$ cat src/rtl/bcd_mod_counter.sv
// Multi-digit packed-BCD counter with programmable wrap value, up/down counting,
// parallel load and registered carry/borrow/load-error pulses.
module bcd_mod_counter #(
    parameter int                  DIGITS  = 2,
    parameter logic [4*DIGITS-1:0] MAX_BCD = (4*DIGITS)'(8'h59)
) (
    input  logic                  clock,
    input  logic                  reset_n,
    input  logic                  clear,
    input  logic                  load,
    input  logic [4*DIGITS-1:0]   load_value,
    input  logic                  count_en,
    input  logic                  down,
    output logic [4*DIGITS-1:0]   bcd,
    output logic                  carry_out,
    output logic                  borrow_out,
    output logic                  load_err
);

    localparam int W = 4 * DIGITS;

    if (DIGITS < 1 || DIGITS > 8) begin : g_bad_digits
        $error("bcd_mod_counter: DIGITS must be 1..8");
    end

    logic [W-1:0]      bcd_reg;
    logic [W-1:0]      bcd_next;
    logic              carry_reg;
    logic              carry_next;
    logic              borrow_reg;
    logic              borrow_next;
    logic              load_err_reg;
    logic              load_err_next;

    logic [W-1:0]      inc_value;
    logic [W-1:0]      dec_value;
    logic [DIGITS-1:0] inc_carry;
    logic [DIGITS-1:0] dec_borrow;
    logic [DIGITS-1:0] load_nibble_ok;

    logic              at_max;
    logic              at_zero;
    logic              load_ok;

    assign inc_carry[0]  = 1'b1;
    assign dec_borrow[0] = 1'b1;

    // Ripple of per-digit increment/decrement; each digit only sees its neighbour's carry.
    for (genvar gi = 0; gi < DIGITS; gi++) begin : g_digit
        logic [3:0] digit;
        assign digit = bcd_reg[gi*4 +: 4];

        assign inc_value[gi*4 +: 4] = !inc_carry[gi]  ? digit :
                                      (digit == 4'd9) ? 4'd0 : digit + 4'd1;
        assign dec_value[gi*4 +: 4] = !dec_borrow[gi] ? digit :
                                      (digit == 4'd0) ? 4'd9 : digit - 4'd1;

        if (gi < DIGITS - 1) begin : g_chain
            assign inc_carry[gi+1]  = inc_carry[gi]  && (digit == 4'd9);
            assign dec_borrow[gi+1] = dec_borrow[gi] && (digit == 4'd0);
        end

        assign load_nibble_ok[gi] = (load_value[gi*4 +: 4] <= 4'd9);

        if (MAX_BCD[gi*4 +: 4] > 4'd9) begin : g_bad_max
            $error("bcd_mod_counter: MAX_BCD has a non-BCD nibble");
        end
    end

    assign at_max  = (bcd_reg == MAX_BCD);
    assign at_zero = (bcd_reg == '0);
    // With every nibble in 0..9, packed-BCD ordering matches plain binary ordering.
    assign load_ok = (&load_nibble_ok) && (load_value <= MAX_BCD);

    always_comb begin
        bcd_next      = bcd_reg;
        carry_next    = 1'b0;
        borrow_next   = 1'b0;
        load_err_next = 1'b0;
        if (clear) begin
            bcd_next = '0;
        end else if (load) begin
            if (load_ok) begin
                bcd_next = load_value;
            end else begin
                load_err_next = 1'b1;
            end
        end else if (count_en) begin
            if (!down) begin
                if (at_max) begin
                    bcd_next   = '0;
                    carry_next = 1'b1;
                end else begin
                    bcd_next = inc_value;
                end
            end else begin
                if (at_zero) begin
                    bcd_next    = MAX_BCD;
                    borrow_next = 1'b1;
                end else begin
                    bcd_next = dec_value;
                end
            end
        end
    end

    always_ff @(posedge clock or negedge reset_n) begin
        if (!reset_n) begin
            bcd_reg      <= '0;
            carry_reg    <= 1'b0;
            borrow_reg   <= 1'b0;
            load_err_reg <= 1'b0;
        end else begin
            bcd_reg      <= bcd_next;
            carry_reg    <= carry_next;
            borrow_reg   <= borrow_next;
            load_err_reg <= load_err_next;
        end
    end

    assign bcd        = bcd_reg;
    assign carry_out  = carry_reg;
    assign borrow_out = borrow_reg;
    assign load_err   = load_err_reg;

endmodule

$ cat config.mk
export PLATFORM = ihp-sg13g2
export DESIGN_NAME = bcd_mod_counter
export DESIGN_NICKNAME = d
export VERILOG_FILES = /design/src/rtl/bcd_mod_counter.sv
export SDC_FILE = /design/constraint.sdc
export NUM_CORES = 1
export LEC_CHECK = 0
export BUFFER_PORTS_ARGS = -buffer_cell sg13g2_buf_4
export CELL_PAD_IN_SITES_DETAIL_PLACEMENT = 1
export CELL_PAD_IN_SITES_GLOBAL_PLACEMENT = 2
export CORE_MARGIN = 18
export CORE_UTILIZATION = 30
export CTS_BUF_LIST = sg13g2_buf_4
export CTS_CLUSTER_DIAMETER = 40
export DETAILED_ROUTE_END_ITERATION = 8
export MAX_ROUTING_LAYER = Metal4
export PLACE_DENSITY = 0.78
export SLEW_MARGIN = 20
export SYNTH_ARGS = -nofsm -noshare
export SYNTH_HDL_FRONTEND = slang
export SYNTH_SLANG_ARGS = --single-unit
$ cat constraint.sdc
create_clock -name clock -period 2.2 [get_ports clock]
set_input_delay 0.44 -clock clock [delete_from_list [all_inputs] [get_ports clock]]
set_output_delay 0.44 -clock clock [all_outputs]
set_load 0.02 [all_outputs]
==> impl_metrics.py, run 1 <==
metrics = {
    "cts": {
        "cts_resized": 0,
        "cts_num_sinks": 11,
        "cts_root_buf": "buf_4",
        "postCtsSetupBuffers": 0,
        "cts_made_buffers": 3,
        "cts.htree.levels": 1,
        "cts_tree": "built",
        "clock_path_buffers": 2,
        "clock_latency_ns": 0.17,
        "path_clk_slew_ns": 0.05,
        "cts_hold_buf": 0,
    },
    "yosys": {
        "syn_inst": 120,
        "synth-compound-area-share": 0.2027,
        "yosys-top-cells-count": "o21ai_1 (12), dfrbpq_1 (11), nor2b_1 (11)",
        "syn_avg_cell_area_um2": 14.55,
        "ys_ff_latch": 11,
        "synthMuxAreaShare": 0.02079,
        "yosys_warnings": 1,
        "ys_types": 30,
        "ys_top_cells_by_area": "dfrbpq_1 (31%), o21ai_1 (6.2%), a21o_1 (5.8%), nor2b_1 (5.7%), nor4_1 (4.4%)",
        "synthesis.nets": 134,
        "synth.most_common_cell": "o21ai_1",
        "synthFlopType": "dfrbpq_1",
        "synth_xor_area_frac": 0.02495,
        "synth_top_area_share": 0.3087,
        "yosys.area.top_type": "dfrbpq_1",
        "synthesis.area_um2": 1745,
        "synth-simple-area-share": 0.3264,
        "synth_comb_area_leader": "simple AND/OR/NAND/NOR gates",
        "synth-seq-area-share": 0.3087,
    },
    "power": {
        "combinationalPowerShare": 0.322,
        "swShare": 0.2793,
        "p_int_w": 0.0004476,
        "power_frac_clock": 0.157,
        "p_switching_w": 0.0001736,
        "ir_drop_v": 0.001263,
        "power_frac_seq": 0.521,
        "p_leak_nw": 205.4,
        "power.density_nw_per_um2": 301.2,
    },
    "floorplan": {
        "ios": 25,
        "initial_core_util": 0.3205,
        "dieHeight_um": 112.3,
        "num_rows": 19,
        "die_width_um": 112.3,
        "core_region_area_um2": 5447,
        "taps": 0,
        "dieArea_um2": 12610,
    },
    "job": {
        "max-cap-violations": 0,
    },
    "layout": {
        "fin_nets": 164,
        "fillCellCount": 411,
        "largest_register_ffs": 8,
        "antennaDiodeCount": 0,
        "synthToLayoutAreaGrowth_pct": 18.19,
        "drive_gt1_frac": 0.2282,
        "fin_util": 0.3787,
    },
    "global_route": {
        "antenna_found_initial": 0,
        "grt_first_pass_wirelength_mm": 6.393,
        "grt_pass1_vias": 1007,
        "grt_usage": 0.06323,
        "grt_overflow": 0,
        "grt_max_degree": 9,
    },
    "setup_path": {
        "path_class": "input port to flop",
        "arrival_ns": 1.43,
        "startpoint_type": "input port",
        "endpoint_kind": "flop",
        "crit_fanout": 8,
        "required_ns": 2.26,
    },
    "timing": {
        "period_share": 0.6265,
        "fmax_ghz": 0.7256,
        "rsz0062_at_grt": "no",
        "fin_setup_tns_ns": 0,
        "relSlewSlack": 0.8066,
        "final-setup-viol-count": 0,
        "hold_violations": 0,
        "fin_crit_ns": 1.378,
        "clock_skew_ns": 0.003330,
        "slew_viol_final": 0,
        "tightestPinTransition_ns": 0.4849,
        "drv_fanout": 0,
    },
    "status": {
        "status": "finished clean",
    },
    "route": {
        "wl_metal2_mm": 2.057,
        "vias": 956,
        "dr_wl_metal3_mm": 1.859,
        "wl_mm": 3.978,
        "remaining_drc_errors": 0,
        "wl_metal4_um": 62,
        "via_per_inst": 6.416,
        "drt_iter0_drc": 58,
        "wl_per_cell_um": 26.70,
        "antenna_left": 0,
        "drt-pass1-iter-count": 4,
    },
    "placed_design": {
        "gp_congestion": 0.6324,
        "io_buffer_count": 24,
        "hpwl_mm": 3.280,
    },
    "min_path": {
        "hold_class": "flop to flop",
    },
}
power by group through the flow:
stage	combinational (W)	sequential, W	clock (W)
2_1_floorplan	0.000143	0.000329	0
3_3_place_gp	0.000196	0.000327	0
3_5_place_dp	0.000201	0.000327	0
4_1_cts	0.000202	0.000324	0.000101
5_1_grt	0.000220	0.000326	0.000109
6_report	0.000200	0.000324	0.0000976
critical path: stages:
cell	delay, ns
buf_4	0.07
nor2b_2	0.09
mux2_1	0.12
a221oi_1	0.42
nor2b_1	0.23
nor3_2	0.06
logic make-up after synthesis:
| family | Yosys count |
|---|---|
| simple gates | 55 |
| compound gates | 33 |
| buf+inv | 16 |
| flops | 11 |
| xor+xnor | 3 |
| mux | 2 |
metal layers:
metal,vias to the layer above,GRT usage,part of all wire
Metal1,493,-,-
Metal2,446,0.1112,0.52
Metal3,17,0.07477,0.47
Metal4,0,0,0.016
Metal5,-,-,0
path summary, 6_finish.rpt:
check | start | cells past startpoint | to | slack (ns)
min in group asynchronous | reset_n | 1 | bcd[4]$_DFFE_PN0P_ | 0.47
setup reg to reg | bcd[2]$_DFFE_PN0P_ | 5 | bcd[6]$_DFFE_PN0P_ | 0.90
hold reg to reg | bcd[4]$_DFFE_PN0P_ | 1 | bcd[4]$_DFFE_PN0P_ | 0.35
setup / recovery | down | 6 | bcd[6]$_DFFE_PN0P_ | 0.82
max in group asynchronous | reset_n | 2 | load_err$_DFF_PN0_ | 1.49
hold / removal | bcd[4]$_DFFE_PN0P_ | 1 | bcd[4]$_DFFE_PN0P_ | 0.35
cells in the final DEF (no fill, tap or decap):
cell / n
and2_1: 2
or2_1: 1
nor2b_1: 11
nor3_1: 4
a21oi_1: 7
dfrbpq_1: 11
inv_1: 7
mux2_1: 2
xor2_1: 1
or3_1: 2
buf_1: 10
a221oi_1: 4
buf_4: 27
nor3_2: 2
o21ai_1: 12
nand2b_1: 6
a22oi_1: 2
nand2_1: 5
or4_2: 1
a21o_1: 8
nor4_1: 7
nor2_1: 4
inv_8: 1
nor2b_2: 2
nor4_2: 1
and3_1: 3
xnor2_1: 2
nand3b_1: 4
per-stage QoR:
stage	instance area (um2)	total power, W	setup slack (ns)	std cells	hold slack, ns
floorplan	1745	0.0004724	1.004	120	0.3775
global placement	2014	0.0005231	0.7124	145	0.3365
detailed placement	2014	0.0005284	0.6444	145	0.3450
CTS	2063	0.0006266	0.8277	149	0.3584
global route	2063	0.0006559	0.7594	149	0.3730
finish	2063	0.0006214	0.8218	149	0.3538
cell type report:
type | instances | area [um2] | share of cell area
multi-input cells | 93 | 1003 | 0.4864
flip-flops and latches | 11 | 538.9 | 0.2612
repair buffers | 34 | 420.9 | 0.2040
inverters | 7 | 50.80 | 0.02463
clock buffers | 3 | 43.55 | 0.02111
clock inverters | 1 | 5.443 | 0.002639
(Power assumes the default switching activity.)
==> run 2: changes to the inputs <==
==> constraint.sdc (replaced) <==
create_clock -name clock -period 1.4 [get_ports clock]
set_input_delay 0.28 -clock clock [delete_from_list [all_inputs] [get_ports clock]]
set_output_delay 0.28 -clock clock [all_outputs]
set_load 0.02 [all_outputs]
==> impl_metrics.py, run 2 (synthesis gave the netlist of run 1 again) <==
metrics = {
    "layout": {
        "drive_gt1_frac": 0.2237,
        "final_common_cell": "buf_4",
        "synthToLayoutAreaGrowth_pct": 19.44,
        "fin_nets": 167,
        "largest_register_ffs": 8,
        "fin_util": 0.3827,
        "final_cell_mix": "buf_4 (27), buf_1 (13), o21ai_1 (12)",
        "instances_no_fill": 152,
        "antennaDiodeCount": 0,
    },
    "route": {
        "wl_per_cell_um": 26.71,
        "remaining_drc_errors": 0,
        "via_per_inst": 6.401,
        "vias": 973,
        "wl_mm": 4.060,
        "drt_iter0_drc": 40,
        "antenna_left": 0,
        "drt-pass1-iter-count": 4,
    },
    "cts": {
        "cts_made_buffers": 3,
        "cts_hold_buf": 0,
        "clock_latency_ns": 0.17,
        "cts_resized": 0,
        "path_clk_slew_ns": 0.05,
        "cts_root_buf": "buf_4",
        "cts_tree": "built",
        "postCtsSetupBuffers": 0,
        "cts.htree.levels": 1,
        "clock_path_buffers": 2,
        "cts_num_sinks": 11,
    },
    "setup_path": {
        "arrival_ns": 1.28,
        "worstPathCellList": "nor2b_1, mux2_1, a221oi_1, buf_1, nor4_1, nor3_2",
        "critPathSlowestCell": "dfrbpq_1",
        "startpoint_type": "flop",
        "cpPeakStageDelay_ns": 0.28,
        "path_class": "flop to flop",
        "endpoint_kind": "flop",
        "required_ns": 1.45,
        "r2r_cells": 6,
        "reg2reg_slack_ns": 0.17,
        "worstReg2RegStart": "bcd[0]$_DFFE_PN0P_",
        "crit_fanout": 8,
        "startpoint": "bcd[0]$_DFFE_PN0P_",
        "setup.worst_path.end": "bcd[6]$_DFFE_PN0P_",
        "r2r-end": "bcd[6]$_DFFE_PN0P_",
    },
    "power": {
        "ir_drop_v": 0.002225,
        "swShare": 0.2802,
        "power.density_nw_per_um2": 470.4,
        "power_frac_seq": 0.523,
        "p_switching_w": 0.0002748,
        "p_leak_nw": 204.9,
        "finalPower_w": 0.0009806,
        "p_int_w": 0.0007056,
        "power_frac_clock": 0.154,
        "combinationalPowerShare": 0.323,
    },
    "floorplan": {
        "num_rows": 19,
        "ios": 25,
        "core_region_area_um2": 5447,
        "dieArea_um2": 12610,
        "dieHeight_um": 112.3,
        "die_width_um": 112.3,
        "taps": 0,
        "initial_core_util": 0.3205,
    },
    "global_route": {
        "grt_first_pass_wirelength_mm": 6.530,
        "grt_pass1_vias": 1051,
        "antenna_found_initial": 0,
        "grt_usage": 0.06381,
        "grt_overflow": 0,
        "grt_max_degree": 9,
    },
    "timing": {
        "fin_setup_tns_ns": 0,
        "fmax_ghz": 0.8133,
        "slew_viol_final": 0,
        "tightestPinTransition_ns": 0.2783,
        "rsz0062_at_grt": "no",
        "clock_skew_ns": 0.005977,
        "relSlewSlack": 0.8890,
        "period_share": 0.8783,
        "timing.hold.ws_ns": 0.3047,
        "final-setup-viol-count": 0,
        "fin_crit_ns": 1.230,
        "drv_fanout": 0,
        "hold_violations": 0,
    },
    "placed_design": {
        "dp_cells": 148,
        "hpwl_mm": 3.273,
        "gp_congestion": 0.6318,
        "io_buffer_count": 24,
    },
    "min_path": {
        "hold_class": "input port to flop",
        "hp-start": "count_en",
    },
    "job": {
        "max-cap-violations": 0,
    },
    "status": {
        "status": "finished clean",
    },
}
## run 2: critical path: cells and delay by family, from the launching register on
family,cells,cell delay (ns)
buffers and inverters,1,0.15
and+or+nand+nor,3,0.49
DFF,1,0.28
AOI/OAI and AO/OA,1,0.07
muxes,1,0.13
## run 2: how the worst min path moves through the flow
stage	end	slack, ns	cells past startpoint
floorplan	bcd[0]$_DFFE_PN0P_	0.38	0
global placement	bcd[4]$_DFFE_PN0P_	0.33	1
detailed placement	bcd[4]$_DFFE_PN0P_	0.34	1
CTS	carry_out$_DFF_PN0_	0.30	3
global route	bcd[0]$_DFFE_PN0P_	0.30	1
finish	borrow_out$_DFF_PN0_	0.30	3
## run 2: area by class of cell
class                   count  area (um2)
clock inverters             1       5.443
flip-flops and latches     11       538.9
inverters                   7       50.80
clock buffers               3       43.55
fillers                   412        3362
multi-input cells          93        1003
repair buffers             37       442.7
## run 2: power by group through the flow
stage               Clock, W  Combinational [W]  Sequential (W)
global route        0.000173           0.000348        0.000517
floorplan                  0           0.000225        0.000517
finish              0.000151           0.000317        0.000512
global placement           0           0.000308        0.000515
CTS                 0.000159           0.000318        0.000513
detailed placement         0           0.000316        0.000518
## run 2: through the flow
| step | area, um2 | setup slack (ns) |
|---|---|---|
| 2_1_floorplan | 1745 | 0.3370 |
| 4_1_cts | 2085 | 0.1928 |
| 3_5_place_dp | 2036 | 0.1549 |
| 5_1_grt | 2085 | 0.08693 |
| 6_report | 2085 | 0.1704 |
| 3_3_place_gp | 2036 | 0.1907 |
## run 2: routing by layer
layer / vias to the layer above / GRT usage / routed length (um)
Metal2: 457 / 0.1100 / 2090
Metal1: 500 / - / -
Metal3: 16 / 0.07708 / 1907
Metal4: 0 / 0 / 63
Metal5: - / - / 0
==> run 3: changes to the inputs <==
--- a/config.mk
+++ b/config.mk
@@ -8,6 +8,7 @@
 export BUFFER_PORTS_ARGS = -buffer_cell sg13g2_buf_4
 export CELL_PAD_IN_SITES_DETAIL_PLACEMENT = 1
 export CELL_PAD_IN_SITES_GLOBAL_PLACEMENT = 2
+export CORE_ASPECT_RATIO = 0.7
 export CORE_MARGIN = 18
 export CORE_UTILIZATION = 30
 export CTS_BUF_LIST = sg13g2_buf_4
==> constraint.sdc (replaced) <==
create_clock -name clock -period 1.3 [get_ports clock]
set_input_delay 0.26 -clock clock [delete_from_list [all_inputs] [get_ports clock]]
set_output_delay 0.26 -clock clock [all_outputs]
set_load 0.02 [all_outputs]
==> impl_metrics.py, run 3 (synthesis gave the netlist of run 1 again) <==
metrics = {
    "global_route": {
        "grt_pass1_vias": 1068,
        "grt_overflow": 0,
        "antenna_found_initial": 0,
        "grt_usage": 0.06539,
        "grt_max_degree": 9,
        "grt_first_pass_wirelength_mm": 6.458,
    },
    "timing": {
        "final-setup-viol-count": 0,
        "fmax_ghz": 0.8355,
        "hold_violations": 0,
        "slew_viol_final": 0,
        "fin_setup_tns_ns": 0,
        "clock_skew_ns": 0.001851,
        "timing.hold.ws_ns": 0.2689,
        "drv_fanout": 0,
        "relSlewSlack": 0.8868,
        "rsz0062_at_grt": "no",
        "period_share": 0.9207,
        "timing.final.ws_setup_ns": 0.1031,
        "fin_crit_ns": 1.197,
        "tightestPinTransition_ns": 0.2839,
    },
    "power": {
        "power_frac_clock": 0.156,
        "power_frac_seq": 0.526,
        "combinationalPowerShare": 0.319,
        "ir_drop_v": 0.003125,
        "power.density_nw_per_um2": 504.9,
        "p_int_w": 0.0007613,
        "swShare": 0.2772,
        "p_leak_nw": 209.3,
        "p_switching_w": 0.0002920,
    },
    "layout": {
        "antennaDiodeCount": 0,
        "largest_register_ffs": 8,
        "synthToLayoutAreaGrowth_pct": 19.54,
        "final_cell_mix": "buf_4 (27), buf_1 (13), o21ai_1 (12)",
        "fillCellCount": 409,
        "drive_gt1_frac": 0.2303,
        "fin_util": 0.3803,
        "instances_no_fill": 152,
        "final_common_cell": "buf_4",
        "fin_nets": 167,
    },
    "setup_path": {
        "endpoint_kind": "flop",
        "startpoint_type": "flop",
        "crit_fanout": 8,
        "r2r-end": "bcd[6]$_DFFE_PN0P_",
        "required_ns": 1.36,
        "arrival_ns": 1.25,
        "worstReg2RegStart": "bcd[0]$_DFFE_PN0P_",
        "path_class": "flop to flop",
        "reg2reg_slack_ns": 0.10,
        "r2r_cells": 6,
    },
    "floorplan": {
        "num_rows": 16,
        "die_width_um": 127.2,
        "core_region_area_um2": 5487,
        "dieArea_um2": 12690,
        "ios": 25,
        "taps": 0,
        "dieHeight_um": 99.82,
        "initial_core_util": 0.3181,
    },
    "route": {
        "via_per_inst": 6.217,
        "drt-pass1-iter-count": 4,
        "wl_mm": 3.952,
        "drt_iter0_drc": 16,
        "wl_per_cell_um": 26.00,
        "vias": 945,
        "remaining_drc_errors": 0,
        "antenna_left": 0,
    },
    "cts": {
        "clock_path_buffers": 2,
        "cts_made_buffers": 3,
        "cts_root_buf": "buf_4",
        "cts_tree": "built",
        "path_clk_slew_ns": 0.05,
        "clock_latency_ns": 0.17,
        "cts_num_sinks": 11,
        "cts.htree.levels": 1,
        "cts_hold_buf": 0,
    },
    "placed_design": {
        "gp_congestion": 0.6420,
        "io_buffer_count": 24,
        "dp_cells": 148,
        "place_ws_ns": 0.07028,
        "hpwl_mm": 3.272,
    },
    "min_path": {
        "hold_class": "input port to flop",
        "hold_path_depth": 3,
        "hp-start": "count_en",
        "hold-path-endpoint": "borrow_out$_DFF_PN0_",
    },
    "status": {
        "status": "finished clean",
    },
    "job": {
        "max-cap-violations": 0,
    },
}
-- run 3: changes by cell type in the layout (fill, tap and decap cells not counted) --
cell / delta
dfrbpq_1: -1
dfrbpq_2: +1
-- run 3: through the flow --
stage | area [um2] | total power [W]
3_5_place_dp | 2036 | 0.0008958
2_1_floorplan | 1745 | 0.0007995
4_1_cts | 2085 | 0.001061
3_3_place_gp | 2036 | 0.0008869
5_1_grt | 2087 | 0.001116
6_report | 2087 | 0.001053
-- run 3: layer usage --
| layer | track usage | routed length (um) | up-vias |
|---|---|---|---|
| Metal1 | - | - | 500 |
| Metal2 | 0.09501 | 1718 | 441 |
| Metal3 | 0.09130 | 2216 | 4 |
| Metal4 | 0 | 16 | 0 |
| Metal5 | - | 0 | - |
-- run 3: how the worst max path moves through the flow --
stage	from	end	cells after the start
2_1_floorplan	bcd[3]$_DFFE_PN0P_	bcd[6]$_DFFE_PN0P_	6
3_3_place_gp	count_en	bcd[6]$_DFFE_PN0P_	7
3_5_place_dp	down	bcd[6]$_DFFE_PN0P_	7
4_1_cts	bcd[0]$_DFFE_PN0P_	bcd[6]$_DFFE_PN0P_	6
5_1_grt	bcd[0]$_DFFE_PN0P_	bcd[6]$_DFFE_PN0P_	6
6_report	bcd[0]$_DFFE_PN0P_	bcd[6]$_DFFE_PN0P_	6
-- run 3: worst max-delay path: stages, from the launching register on --
cell and delay, ns:
dfrbpq_1 0.27, nor2b_1 0.17, mux2_1 0.12, a221oi_1 0.07, buf_1 0.16, nor4_1 0.22
nor3_2 0.07
-- run 3: timing repair --
| item | CTS | global route |
|---|---|---|
| endpoints found under the setup margin | 0 | 1 |
| setup buffers | 0 | 0 |
| resized for setup | 0 | 1 |
| hold endpoints to repair | 0 | 0 |
-- run 3: final cells by class --
type / count / area [um2] / area share
Multi-Input combinational cell: 93 / 1003 / 0.4809
Sequential cell: 11 / 540.7 / 0.2591
Timing Repair Buffer: 37 / 442.7 / 0.2122
Inverter: 7 / 50.80 / 0.02435
Clock buffer: 3 / 43.55 / 0.02087
Clock inverter: 1 / 5.443 / 0.002609
-- run 3: power groups by stage --
stage,clock [W],combinational (W),sequential [W]
after floorplan,0,0.000242,0.000557
after global placement,0,0.000330,0.000557
after detailed placement,0,0.000336,0.000559
after CTS,0.000169,0.000338,0.000554
after global routing,0.000189,0.000367,0.000560
final,0.000164,0.000336,0.000554
